[src/rtl/neuron_mac_seq_pkg.sv]
// neuron_pkg: shared FSM states and width helpers for the sequential MAC neuron.
package neuron_pkg;
  typedef enum logic [1:0] {ST_IDLE, ST_ACCUM, ST_OUT} state_t;
  function automatic int clog2(input int v);
    int r;
    r = 0;
    while ((1 << r) < v) r++;
    return r;
  endfunction
  // Sign bit plus growth for N terms; keeps the full range of N extreme weights (and a bias).
  function automatic int acc_width(input int n, input int w);
    return w + clog2(n) + 1;
  endfunction
endpackage

[src/rtl/neuron_mac_seq_if.sv]
// neuron_mac_seq_if: input/output handshakes of the MAC neuron; bias_i exists only with NEURON_MAC_BIAS_EN.
interface neuron_mac_seq_if #(parameter int N_INPUTS = 4, parameter int W_WIDTH = 8, parameter int OUT_W = 10);
  logic in_valid_i;
  logic in_ready_o;
  logic [N_INPUTS-1:0] x_i;
  logic [N_INPUTS*W_WIDTH-1:0] w_i;
  logic out_valid_o;
  logic out_ready_i;
  logic [OUT_W-1:0] neuron_o;
  logic sat_o;
  logic [N_INPUTS*W_WIDTH-1:0] weights_o;
`ifdef NEURON_MAC_BIAS_EN
  logic signed [W_WIDTH-1:0] bias_i;
  modport slave (input in_valid_i, x_i, w_i, out_ready_i, bias_i,
                 output in_ready_o, out_valid_o, neuron_o, sat_o, weights_o);
  modport master (output in_valid_i, x_i, w_i, out_ready_i, bias_i,
                  input in_ready_o, out_valid_o, neuron_o, sat_o, weights_o);
`else
  modport slave (input in_valid_i, x_i, w_i, out_ready_i,
                 output in_ready_o, out_valid_o, neuron_o, sat_o, weights_o);
  modport master (output in_valid_i, x_i, w_i, out_ready_i,
                  input in_ready_o, out_valid_o, neuron_o, sat_o, weights_o);
`endif
endinterface

[src/rtl/neuron_relu_sat.sv]
// neuron_relu_sat: ReLU with upper saturation from a signed accumulator to an unsigned output.
module neuron_relu_sat #(parameter int ACC_W = 11, parameter int OUT_W = 10) (
  input  logic signed [ACC_W-1:0] acc_i,
  output logic [OUT_W-1:0] value_o,
  output logic sat_o
);
  localparam int EW = (ACC_W > OUT_W ? ACC_W : OUT_W) + 1;
  logic signed [EW-1:0] a, lim;
  always_comb begin
    a = EW'(acc_i);
    lim = EW'({1'b0, {OUT_W{1'b1}}});
    sat_o = a > lim;
    value_o = (a <= 0) ? '0 : sat_o ? '1 : a[OUT_W-1:0];
  end
endmodule

[src/rtl/neuron_mac_seq.sv]
// neuron_mac_seq: sequential N-input neuron, one weight term per cycle, then ReLU/saturation.
// Optional NEURON_MAC_BIAS_EN adds a signed bias that seeds the accumulator.
module neuron_mac_seq
  import neuron_pkg::*;
#(parameter int N_INPUTS = 4, parameter int W_WIDTH = 8, parameter int OUT_W = 10) (
  input logic clk_i,
  input logic rst_i,
  input logic en_i,
  neuron_mac_seq_if.slave io
);
  localparam int ACC_W = acc_width(N_INPUTS, W_WIDTH);
  localparam int IW = clog2(N_INPUTS);
  state_t state;
  logic signed [ACC_W-1:0] acc, sum, init;
  logic [IW-1:0] idx;
  logic [N_INPUTS-1:0] x_q;
  logic signed [W_WIDTH-1:0] wk;
  logic [OUT_W-1:0] act;
  logic act_sat;
  // weights_o doubles as the captured weight store
  assign wk = io.weights_o[idx*W_WIDTH +: W_WIDTH];
  assign sum = acc + (x_q[idx] ? ACC_W'(wk) : '0);
`ifdef NEURON_MAC_BIAS_EN
  assign init = ACC_W'(io.bias_i);
`else
  assign init = '0;
`endif
  assign io.in_ready_o = rst_i & en_i & (state == ST_IDLE);
  neuron_relu_sat #(.ACC_W(ACC_W), .OUT_W(OUT_W)) u_relu (.acc_i(sum), .value_o(act), .sat_o(act_sat));
  always_ff @(posedge clk_i or negedge rst_i)
    if (!rst_i) begin
      state <= ST_IDLE;
      acc <= '0;
      idx <= '0;
      x_q <= '0;
      io.out_valid_o <= 1'b0;
      io.neuron_o <= '0;
      io.sat_o <= 1'b0;
      io.weights_o <= '0;
    end else if (en_i)
      case (state)
        ST_IDLE: if (io.in_valid_i) begin
          x_q <= io.x_i;
          io.weights_o <= io.w_i;
          acc <= init;
          idx <= '0;
          state <= ST_ACCUM;
        end
        ST_ACCUM: begin
          acc <= sum;
          idx <= idx + 1'b1;
          if (idx == IW'(N_INPUTS - 1)) begin
            io.neuron_o <= act;
            io.sat_o <= act_sat;
            io.out_valid_o <= 1'b1;
            state <= ST_OUT;
          end
        end
        ST_OUT: if (io.out_ready_i) begin
          io.out_valid_o <= 1'b0;
          state <= ST_IDLE;
        end
        default: state <= ST_IDLE;
      endcase
endmodule

[src/flat_wrapper.sv]
// flat-port wrapper written by rule: the top's interface ports become plain ports
module neuron_mac_seq_flat import neuron_pkg::*;
#(parameter int N_INPUTS = 4, parameter int W_WIDTH = 8, parameter int OUT_W = 10)
  (clk_i, rst_i, en_i, io_in_valid_i, io_x_i, io_w_i, io_out_ready_i, io_in_ready_o, io_out_valid_o, io_neuron_o, io_sat_o, io_weights_o);
  neuron_mac_seq_if #(.N_INPUTS(N_INPUTS), .W_WIDTH(W_WIDTH), .OUT_W(OUT_W)) io_i ();
  input logic clk_i;
  input logic rst_i;
  input logic en_i;
  input wire logic [$bits(io_i.in_valid_i)-1:0] io_in_valid_i;
  input wire logic [$bits(io_i.x_i)-1:0] io_x_i;
  input wire logic [$bits(io_i.w_i)-1:0] io_w_i;
  input wire logic [$bits(io_i.out_ready_i)-1:0] io_out_ready_i;
  output wire logic [$bits(io_i.in_ready_o)-1:0] io_in_ready_o;
  output wire logic [$bits(io_i.out_valid_o)-1:0] io_out_valid_o;
  output wire logic [$bits(io_i.neuron_o)-1:0] io_neuron_o;
  output wire logic [$bits(io_i.sat_o)-1:0] io_sat_o;
  output wire logic [$bits(io_i.weights_o)-1:0] io_weights_o;
  assign io_i.in_valid_i = io_in_valid_i;
  assign io_i.x_i = io_x_i;
  assign io_i.w_i = io_w_i;
  assign io_i.out_ready_i = io_out_ready_i;
  assign io_in_ready_o = io_i.in_ready_o;
  assign io_out_valid_o = io_i.out_valid_o;
  assign io_neuron_o = io_i.neuron_o;
  assign io_sat_o = io_i.sat_o;
  assign io_weights_o = io_i.weights_o;
  neuron_mac_seq #(.N_INPUTS(N_INPUTS), .W_WIDTH(W_WIDTH), .OUT_W(OUT_W)) u_core (.clk_i(clk_i), .rst_i(rst_i), .en_i(en_i), .io(io_i));
endmodule
[config.mk]
export PLATFORM = ihp-sg13g2
export DESIGN_NAME = neuron_mac_seq_flat
export DESIGN_NICKNAME = d
export VERILOG_FILES = /design/src/rtl/neuron_mac_seq_pkg.sv /design/src/rtl/neuron_mac_seq_if.sv /design/src/rtl/neuron_relu_sat.sv /design/src/rtl/neuron_mac_seq.sv /design/src/flat_wrapper.sv
export SDC_FILE = /design/constraint.sdc
export NUM_CORES = 1
export LEC_CHECK = 0
export ABC_AREA = 1
export BUFFER_PORTS_ARGS = -buffer_cell sg13g2_buf_4
export CAP_MARGIN = 20
export CELL_PAD_IN_SITES_DETAIL_PLACEMENT = 0
export CELL_PAD_IN_SITES_GLOBAL_PLACEMENT = 1
export CORE_UTILIZATION = 42
export DETAILED_ROUTE_END_ITERATION = 8
export PLACE_DENSITY_LB_ADDON = 0.1
export RECOVER_POWER = 25
export SLEW_MARGIN = 20
export SYNTH_ARGS = -nofsm -noshare
export SYNTH_HDL_FRONTEND = slang
export SYNTH_SLANG_ARGS = --single-unit
export TNS_END_PERCENT = 5
[constraint.sdc]
create_clock -name clk_i -period 2.02 [get_ports clk_i]
set_input_delay 0.202 -clock clk_i [delete_from_list [all_inputs] [get_ports clk_i]]
set_output_delay 0.202 -clock clk_i [all_outputs]
set_load 0.01 [all_outputs]
==> results of run 1 <==
[final cells by class]
type,count,area [sq um],share of cell area (%)
clock buffers,17,392,5.10
clock inverters,2,10.9,0.142
inverters,34,196,2.55
multi-input cells,246,2430,31.6
flip-flops and latches,62,3040,39.5
tie cells,1,7.26,0.0944
repair buffers,135,1610,21.0
[sequential cells by signal, summed over array words and instances (netlist names)]
register and count:
u_core.acc 11, u_core.idx 2, u_core.io.out_valid_o 1, u_core.x_q 4
u_core.io.neuron_o 10, u_core.state 2, u_core.io.weights_o 32
[placed cells by master, fill, tap and decap left out, drive strengths merged]
cell type	netlist	layout
xor2	6	6
and3	1	1
nand3	25	25
nand2	74	74
nor2b	11	11
o21ai	23	23
dfrbpq	62	62
xnor2	4	4
and2	1	1
inv	34	36
nand2b	5	5
buf	11	152
nor2	35	35
a21oi	25	25
a22oi	7	7
nand3b	1	1
mux2	26	26
nor3	1	1
tielo	1	1
nand4	1	1
[metrics by stage]
step           power (uW)  instance area [sq um]  setup WS, ns  std cells
2_1_floorplan        4010                   5760         0.146        354
3_3_place_gp         5060                   7250        0.0578        476
3_5_place_dp         5080                   7250       -0.0322        476
4_1_cts              6070                   7660        0.0189        496
5_1_grt              6450                   7690        -0.151        497
6_report             6050                   7690        0.0473        497
[cells by family after synthesis]
| logic type | after synthesis | share of synthesized area (%) |
|---|---|---|
| other cells | 1 | 0.126 |
| mux | 26 | 8.19 |
| compound gates | 55 | 8.87 |
| simple gates | 155 | 22.1 |
| xor+xnor | 10 | 2.52 |
| flops | 62 | 52.7 |
| buf+inv | 45 | 5.48 |
[final timing paths]
path	start	end	slack, ns	cells after the start
min reg2reg	u_core.io.neuron_o[8]$_DFFE_PN0P_	u_core.io.neuron_o[8]$_DFFE_PN0P_	0.29	2
max	u_core.idx[0]$_DFFE_PN0P_	u_core.io.neuron_o[1]$_DFFE_PN0P_	0.05	21
min in group asynchronous	rst_i	u_core.io.weights_o[21]$_DFFE_PN0P_	0.21	1
min	io_w_i[3]	u_core.io.weights_o[3]$_DFFE_PN0P_	0.05	3
max reg2reg	u_core.idx[0]$_DFFE_PN0P_	u_core.io.neuron_o[1]$_DFFE_PN0P_	0.05	21
max in group asynchronous	rst_i	u_core.io.neuron_o[0]$_DFFE_PN0P_	1.18	4
[critical path, stage by stage (launching register included)]
cell      delay, ns
dfrbpq_2       0.22
nand2_2        0.13
nor2b_2        0.07
nor2_2         0.05
nand2_2        0.07
nand3_1        0.12
o21ai_1        0.14
nand2_1        0.09
nand2_2        0.05
nand2_2        0.05
nand3_1        0.05
nand3_1        0.09
nand3_1        0.07
nand3_1        0.13
nand2_2        0.07
nand3_1        0.10
nand2_1        0.07
nand2b_2       0.05
nand2_2        0.06
buf_8          0.09
nand3_1        0.07
nand2_1        0.05
[power groups by stage]
stage	Clock (uW)	Combinational, uW	Sequential, uW
floorplan	0	1350	2650
global route	1030	2720	2700
detailed placement	0	2430	2660
CTS	972	2440	2650
finish	950	2460	2640
global placement	0	2410	2650
[routing by layer]
metal / wire length, um / track usage (%) / share of wire (%) / vias up
Metal1: - / - / - / 1496
Metal5: 0 / 0 / 0 / -
Metal2: 6670 / 19.2 / 54 / 1264
Metal4: 129 / 0 / 1.0 / 0
Metal3: 5560 / 12.1 / 45 / 23
[synthesized netlist by cell type]
master	number
xnor2_1	4
o21ai_1	23
and3_1	1
inv_4	1
nand3b_1	1
buf_16	1
nor2b_1	9
nor2b_2	2
nand2_2	10
nand4_1	1
a22oi_1	7
inv_2	3
dfrbpq_1	62
nand2_1	64
xor2_1	6
and2_1	1
nor2_1	33
mux2_1	26
nor2_2	2
nor3_1	1
tielo	1
inv_1	30
buf_2	1
nand2b_2	1
nand2b_1	4
a21oi_1	25
nand3_1	25
buf_1	9
[repair_timing]
item,CTS,global route
pin swaps,1,4
setup buffers,1,1
endpoints found under the setup margin,8,12
gates resized for setup,3,8
endpoints found under the hold margin,0,0
==> reports/qor.csv, run 1 <==
stage,metric,value,unit
routing,detail_route.wl_per_cell,24.9,um
routing,antenna_left,0,
critical_path,cp_max_fo,8,
logic_synthesis,post_synth_inst_count,354,
cts,clockRootBuffer,buf_4,
grt,grt_start_max_net_pins,17,
critical_path,worstSetupStartpointType,flop,
layout,final_net_count,538,
placement,dp.final_hpwl,10.0,mm
cts,cts_buffers,17,
power,vdd_drop_max,10.9,mV
grt,grt-ovfl-total,0,
timing,grt_setup_unrepaired,true,
status,run_status,"finished, violations left",
routing,drt_drc,0,
logic_synthesis,synth.yosys.warnings,1,
floorplanning,dieHeight,152,um
grt,grt_antenna_before_repair,0,
power,seqPwrFrac,43.6,%
routing,drt_first_pass_iters,5,
power,combinationalPowerShare,40.7,%
power,power.clock.fraction,15.7,%
timing,drv_fanout,1,
routing,vias,2783,
logic_synthesis,largest_cells_by_area_after_synthesis,"dfrbpq_1, mux2_1, nand2_1",
power,netSwitchingPower,1840,uW
critical_path,crit_path_end_kind,flop,
floorplanning,pin_count,86,
timing,layout_min_cycle_time,1.97,ns
floorplanning,floorplan.initialDensity,43.6,%
routing,totalWireLength,12.4,mm
logic_synthesis,synthesis.area,5760,sq um
critical_path,timing_worst_setup_path_type,flop to flop,
logic_synthesis,synth_cell_type_count,28,
cts,worst_skew_pair.late_latency,0.33,ns
floorplanning,core_area,13200,sq um
logic_synthesis,synth.ff_latch_count,62,
grt,grt_util_all_layers,7.61,%
routing,detailedRoute.firstIterationViolations,141,
timing,timing.clock.skew,0.00422,ns
floorplanning,die_w,152,um
placement,gpl_congestion,0.531,
layout,flow.area_growth_from_synthesis,33.4,%
logic_synthesis,yosys.area.top_type_share,52.7,%
cts,max-clock-path-buffers,2,
floorplanning,num_tap_cells,0,
logic_synthesis,postSynthNetCount,395,
cts,h-tree-depth,4,
logic_synthesis,synth.largest_area_cell,dfrbpq_1,
cts,clock-sinks,62,
timing,timing.hold.ws,0.0524,ns
placement,port_buffers,84,
cts,hold_buffers_post_cts,0,
timing,report.final.hold_viol_count,0,
layout,antennaDiodeCount,0,
critical_path,data_arrival_time_of_the_critical_path,2.19,ns
timing,worst_slew_pin_slew,0.296,ns
timing,relSlewSlack,88.2,%
logic_synthesis,post_synth.cell_area_avg,16.3,sq um
timing,timing.final.crit_share,97.7,%
cts,tritoncts,built,
timing,finalMaxSlewViolations,0,
layout,utilization,58.1,%
status,violations_in_the_final_reports,fanout limit,
timing,report.final.setup_viol,0,
logic_synthesis,synth_seq_area_share,52.7,%
critical_path,critPathRequiredTime,2.23,ns
layout,fillers,724,
grt,grt_pass1_wl,19.8,mm
power,power_leakage,0.400,uW
timing,clock.fmax,0.507,GHz
cts,clk_pin_slew,0.03,ns
floorplanning,die-area,23100,sq um
worst_hold_path,min_path_type,input port to flop,
power,power.internal,4220,uW
power,switching_share,30.3,%
timing,timing.setup.tns,0,ns
routing,viasPerCell,5.60,
floorplanning,core.rowCount,30,
layout,drive_gt1_share,27.0,%
power,power.density_cell_area,787,nW/um^2
grt,vias_in_the_first_global_route,3026,
run,max-cap-violations,0,
Note: power is estimated with default switching activity, not from simulation.
==> run 2: changes to the inputs <==
--- a/config.mk
+++ b/config.mk
@@ -10,7 +10,7 @@
 export CAP_MARGIN = 20
 export CELL_PAD_IN_SITES_DETAIL_PLACEMENT = 0
 export CELL_PAD_IN_SITES_GLOBAL_PLACEMENT = 1
-export CORE_UTILIZATION = 42
+export CORE_UTILIZATION = 45
 export DETAILED_ROUTE_END_ITERATION = 8
 export PLACE_DENSITY_LB_ADDON = 0.1
 export RECOVER_POWER = 25
==> constraint.sdc (replaced) <==
create_clock -name clk_i -period 2.3 [get_ports clk_i]
set_input_delay 0.23 -clock clk_i [delete_from_list [all_inputs] [get_ports clk_i]]
set_output_delay 0.23 -clock clk_i [all_outputs]
set_load 0.01 [all_outputs]
==> reports/qor.csv, run 2 (synthesis gave the netlist of run 1 again) <==
stage,metric,value,unit
routing,wl_metal3,5.29,mm
routing,detailedRoute.firstIterationViolations,121,
layout,largest_register,u_core.io.weights_o,
timing,clock.fmax,0.481,GHz
routing,antenna_left,0,
routing,vias,2622,
floorplanning,num_tap_cells,0,
timing,relSlewSlack,90.6,%
layout,final_cell_mix,"buf_4, nand2_1, dfrbpq_1",
floorplanning,floorplan.initialDensity,46.6,%
routing,drt_first_pass_iters,4,
layout,fillers,662,
floorplanning,core.rowCount,29,
status,violations_in_the_final_reports,fanout limit,
critical_path,worst-r2r-cell-count,21,
layout,mostFrequentLayoutCell,buf_4,
layout,largest_registers,"u_core.io.weights_o x32, u_core.acc x11, u_core.io.neuron_o x10",
placement,dp.final_hpwl,9.80,mm
routing,drt_drc,0,
timing,report.final.hold_viol_count,0,
power,switching_share,30.2,%
critical_path,rr_startpoint,u_core.idx[0]$_DFFE_PN0P_,
run,max-cap-violations,0,
timing,timing.clock.skew,0.00473,ns
critical_path,cp_max_fo,8,
floorplanning,core_area,12400,sq um
floorplanning,pin_count,86,
power,seqPwrFrac,45.3,%
power,power_leakage,0.354,uW
timing,finalMaxSlewViolations,0,
timing,finalWorstSetupSlack,0.223,ns
power,netSwitchingPower,1560,uW
layout,flow.area_growth_from_synthesis,30.4,%
power,power.density_cell_area,685,nW/um^2
worst_hold_path,hold_depth,3,
routing,wl_metal4,103,um
grt,grt-ovfl-total,0,
critical_path,timing_worst_setup_path_type,flop to flop,
placement,instance_area_after_placement,7070,sq um
power,power.internal,3590,uW
worst_hold_path,min_path_type,input port to flop,
timing,worst_slew_pin_slew,0.237,ns
cts,clk_pin_slew,0.03,ns
floorplanning,die_w,148,um
grt,grt_start_max_net_pins,17,
critical_path,data_arrival_time_of_the_critical_path,2.29,ns
cts,h-tree-depth,4,
critical_path,setup.reg_to_reg.worst_slack,0.22,ns
cts,cts_buffers,17,
critical_path,worstSetupStartpointType,flop,
power,vdd_drop_max,18.2,mV
cts,hold_buffers_post_cts,0,
placement,port_buffers,84,
grt,vias_in_the_first_global_route,2874,
cts,tritoncts,built,
worst_hold_path,worstHoldStart,io_w_i[8],
cts,worst_skew_pair.late_latency,0.33,ns
timing,report.final.setup_viol,0,
power,design_power_total,5150,uW
placement,place_worst_setup_slack,0.0587,ns
timing,drv_fanout,1,
critical_path,critical_path.reg2reg.endpoint,u_core.io.neuron_o[1]$_DFFE_PN0P_,
floorplanning,dieHeight,148,um
grt,grt_util_all_layers,8.01,%
routing,viasPerCell,5.49,
cts,max-clock-path-buffers,2,
layout,drive_gt1_share,26.2,%
placement,gpl_congestion,0.551,
cts,clock-sinks,62,
layout,utilization,60.8,%
layout,antennaDiodeCount,0,
timing,layout_min_cycle_time,2.08,ns
cts,clockRootBuffer,buf_4,
routing,totalWireLength,12.1,mm
layout,finish.instance_area,7510,sq um
layout,final_net_count,519,
layout,flip_flop_count_of_the_largest_register_all_copies_and_words_added,32,
worst_hold_path,worstHoldEndpoint,u_core.io.weights_o[8]$_DFFE_PN0P_,
routing,metal2_wire_length,6.66,mm
floorplanning,die-area,22000,sq um
grt,grt_pass1_wl,19.4,mm
critical_path,critPathRequiredTime,2.51,ns
power,combinationalPowerShare,38.6,%
power,power.clock.fraction,16.1,%
routing,detail_route.wl_per_cell,25.2,um
timing,timing.final.crit_share,90.3,%
critical_path,crit_path_end_kind,flop,
grt,grt_antenna_before_repair,0,
status,run_status,"finished, violations left",
## run 2: critical path: stages, from the launching register on
cell	delay, ns
dfrbpq_2	0.24
inv_4	0.06
nand2_1	0.08
nor2b_2	0.04
nor2_1	0.07
nand2_2	0.11
buf_4	0.12
nand3_1	0.07
nor2b_2	0.14
nand2_2	0.07
nand3_1	0.05
nand3_1	0.12
nand3_1	0.08
nand3_1	0.15
nand2_2	0.06
nand3_1	0.09
nand2_1	0.07
nand2b_2	0.05
nand2_2	0.05
buf_4	0.12
nand3_1	0.08
nand2_1	0.04
## run 2: metal layers
metal | part of all wire, % | global-route usage [%] | vias to the layer above
Metal1 | - | - | 1463
Metal2 | 55 | 20.3 | 1139
Metal3 | 44 | 12.6 | 18
Metal4 | 0.85 | 0 | 2
Metal5 | 0.050 | 0 | -
## run 2: worst max-delay path by stage
stage | from | slack, ns | endpoint
global route | u_core.idx[0]$_DFFE_PN0P_ | -0.0006 | u_core.io.neuron_o[2]$_DFFE_PN0P_
floorplan | u_core.idx[1]$_DFFE_PN0P_ | 0.43 | u_core.io.neuron_o[0]$_DFFE_PN0P_
detailed placement | u_core.idx[0]$_DFFE_PN0P_ | 0.06 | u_core.io.neuron_o[1]$_DFFE_PN0P_
CTS | u_core.idx[0]$_DFFE_PN0P_ | 0.04 | u_core.io.neuron_o[0]$_DFFE_PN0P_
finish | u_core.idx[0]$_DFFE_PN0P_ | 0.22 | u_core.io.neuron_o[1]$_DFFE_PN0P_
global placement | u_core.idx[1]$_DFFE_PN0P_ | 0.14 | u_core.io.neuron_o[1]$_DFFE_PN0P_
## run 2: area by class of cell
type / instances / area [sq um] / area share [%]
clock buffers: 17 / 392 / 5.22
flip-flops and latches: 62 / 3040 / 40.5
clock inverters: 2 / 10.9 / 0.145
multi-input cells: 246 / 2410 / 32.0
repair buffers: 116 / 1460 / 19.4
inverters: 34 / 198 / 2.63
tie cells: 1 / 7.26 / 0.0966
## run 2: power groups by stage
| stage | clock network, uW | registers, uW | logic (uW) |
|---|---|---|---|
| 6_report | 827 | 2330 | 1990 |
| 3_3_place_gp | 0 | 2340 | 1950 |
| 5_1_grt | 897 | 2380 | 2220 |
| 3_5_place_dp | 0 | 2350 | 1970 |
| 4_1_cts | 844 | 2340 | 1980 |
| 2_1_floorplan | 0 | 2330 | 1190 |
## run 2: repair_timing
item,in CTS,in global routing
setup buffers,0,4
setup endpoints to repair,0,13
resized for setup,0,7
endpoints found under the hold margin,0,0
## run 2: per-stage QoR
step | cells | hold WS, ns | setup TNS, ns
floorplan | 354 | 0.268 | 0
global placement | 455 | 0.281 | 0
detailed placement | 455 | 0.287 | 0
CTS | 474 | 0.0691 | 0
global route | 478 | 0.0514 | -0.000577
finish | 478 | 0.0815 | 0
==> run 3: changes to the inputs <==
--- a/config.mk
+++ b/config.mk
@@ -12,6 +12,8 @@
 export CELL_PAD_IN_SITES_GLOBAL_PLACEMENT = 1
 export CORE_UTILIZATION = 45
 export DETAILED_ROUTE_END_ITERATION = 8
+export HOLD_SLACK_MARGIN = 0.06
+export MAX_ROUTING_LAYER = Metal4
 export PLACE_DENSITY_LB_ADDON = 0.1
 export RECOVER_POWER = 25
 export SLEW_MARGIN = 20
==> reports/qor.csv, run 3 (synthesis gave the netlist of run 1 again) <==
stage,metric,value,unit
grt,grt_util_all_layers,11.1,%
critical_path,critPathRequiredTime,2.52,ns
cts,cts_buffers,17,
critical_path,cp_max_fo,8,
cts,clock-sinks,62,
routing,drt_drc,0,
cts,clockRootBuffer,buf_4,
routing,wl_metal4,154,um
grt,vias_in_the_first_global_route,2902,
critical_path,crit_path_end_kind,flop,
timing,finalWorstSetupSlack,0.199,ns
grt,grt_util_metal4,0,%
run,max-cap-violations,0,
cts,max-clock-path-buffers,2,
floorplanning,die-area,22000,sq um
cts,clk_pin_slew,0.03,ns
routing,drt_first_pass_iters,4,
routing,vias,2675,
layout,fillers,633,
timing,finalMaxSlewViolations,0,
grt,grt_use_metal2,20.4,%
placement,gpl_congestion,0.690,
routing,totalWireLength,12.2,mm
routing,wl_metal3,5.25,mm
layout,final_cell_count_no_fill,495,
floorplanning,floorplan.initialDensity,46.6,%
cts,tritoncts,built,
grt,grtUsagemetal3,12.4,%
cts,worst_skew_pair.late_latency,0.33,ns
floorplanning,die_w,148,um
timing,timing.clock.skew,0.00956,ns
layout,final_net_count,536,
placement,instance_area_after_placement,7070,sq um
routing,detailedRoute.firstIterationViolations,112,
layout,flip_flop_count_of_the_largest_register_all_copies_and_words_added,32,
routing,antenna_left,0,
routing,metal2_wire_length,6.78,mm
timing,relSlewSlack,90.6,%
grt,grt-ovfl-total,0,
timing,report.final.setup_viol,0,
layout,flow.area_growth_from_synthesis,35.1,%
power,power_leakage,0.346,uW
layout,antennaDiodeCount,0,
floorplanning,pin_count,86,
timing,clock.fmax,0.476,GHz
floorplanning,core.rowCount,29,
power,power.density_cell_area,663,nW/um^2
placement,dp_cells,455,
status,violations_in_the_final_reports,fanout limit,
critical_path,timing_worst_setup_path_type,flop to flop,
layout,finish.instance_area,7790,sq um
timing,drv_fanout,1,
worst_hold_path,min_path_type,input port to flop,
placement,port_buffers,84,
timing,report.final.hold_viol_count,0,
floorplanning,num_tap_cells,0,
routing,detail_route.wl_per_cell,24.6,um
grt,grt_pass1_wl,19.5,mm
grt,grt_antenna_before_repair,0,
floorplanning,core_area,12400,sq um
layout,utilization,63.0,%
layout,drive_gt1_share,25.3,%
placement,place_worst_setup_slack,0.0587,ns
placement,dp.final_hpwl,9.80,mm
timing,timing.final.crit_share,91.3,%
cts,h-tree-depth,4,
grt,grt_busiest_layer,Metal2,
timing,worst_slew_pin_slew,0.235,ns
layout,largest_register,u_core.io.weights_o,
grt,grt_start_max_net_pins,17,
status,run_status,"finished, violations left",
power,design_power_total,5160,uW
critical_path,data_arrival_time_of_the_critical_path,2.32,ns
layout,mostFrequentLayoutCell,buf_4,
critical_path,worstSetupStartpointType,flop,
routing,viasPerCell,5.40,
layout,final_cell_mix,"buf_4, nand2_1, dfrbpq_1",
layout,largest_registers,"u_core.io.weights_o x32, u_core.acc x11, u_core.io.neuron_o x10",
power,vdd_drop_max,11.2,mV
floorplanning,dieHeight,148,um
timing,layout_min_cycle_time,2.10,ns
[run 3: worst paths after layout]
kind	startpoint	depth (start not counted)	slack [ns]	endpoint
max in group asynchronous	rst_i	3	1.51	u_core.io.weights_o[1]$_DFFE_PN0P_
min	io_w_i[8]	3	0.08	u_core.io.weights_o[8]$_DFFE_PN0P_
min in group asynchronous	rst_i	1	0.21	u_core.io.neuron_o[3]$_DFFE_PN0P_
max reg2reg	u_core.idx[0]$_DFFE_PN0P_	21	0.20	u_core.io.neuron_o[1]$_DFFE_PN0P_
max	u_core.idx[0]$_DFFE_PN0P_	21	0.20	u_core.io.neuron_o[1]$_DFFE_PN0P_
min reg2reg	u_core.io.neuron_o[3]$_DFFE_PN0P_	2	0.30	u_core.io.neuron_o[3]$_DFFE_PN0P_
[run 3: worst max-delay path, cell delays in order, from the launching register on]
cell      delay (ns)
dfrbpq_2        0.24
inv_4           0.06
nand2_1         0.07
nor2b_2         0.04
nor2_1          0.07
nand2_2         0.11
buf_2           0.13
nand3_1         0.08
nor2b_2         0.14
nand2_2         0.07
nand3_1         0.05
nand3_1         0.12
nand3_1         0.08
nand3_1         0.15
nand2_2         0.06
nand3_1         0.09
nand2_1         0.07
nand2b_2        0.05
nand2_2         0.05
buf_4           0.12
nand3_1         0.08
nand2_1         0.04
[run 3: area by class of cell]
cell class | instances | area (sq um) | share of cell area [%]
clock buffers | 17 | 392 | 5.03
clock inverters | 2 | 10.9 | 0.140
inverters | 34 | 198 | 2.54
multi-input cells | 246 | 2410 | 30.9
flip-flops and latches | 62 | 3040 | 39.1
tie cells | 1 | 7.26 | 0.0932
repair buffers | 133 | 1730 | 22.2
[run 3: metal layers]
metal | up-vias | part of all wire (%)
Metal4 | 0 | 1.3
Metal5 | - | 0
Metal1 | 1498 | -
Metal3 | 18 | 43
Metal2 | 1159 | 56
[run 3: what timing repair did]
item                       CTS  global route
setup buffers                0             4
resized for setup            0             6
hold buffers                 0            17
hold endpoints to repair     0            17
setup endpoints to repair    0            13
[run 3: report_power, final]
| group | internal [uW] | switching, uW |
|---|---|---|
| clock | 525 | 302 |
| sequential | 2100 | 235 |
| combinational | 980 | 1020 |
[run 3: metrics by stage]
step	setup TNS, ns	hold slack, ns
floorplan	0	0.268
global placement	0	0.281
detailed placement	0	0.287
CTS	0	0.0691
global route	-0.0316	0.0609
finish	0	0.0817
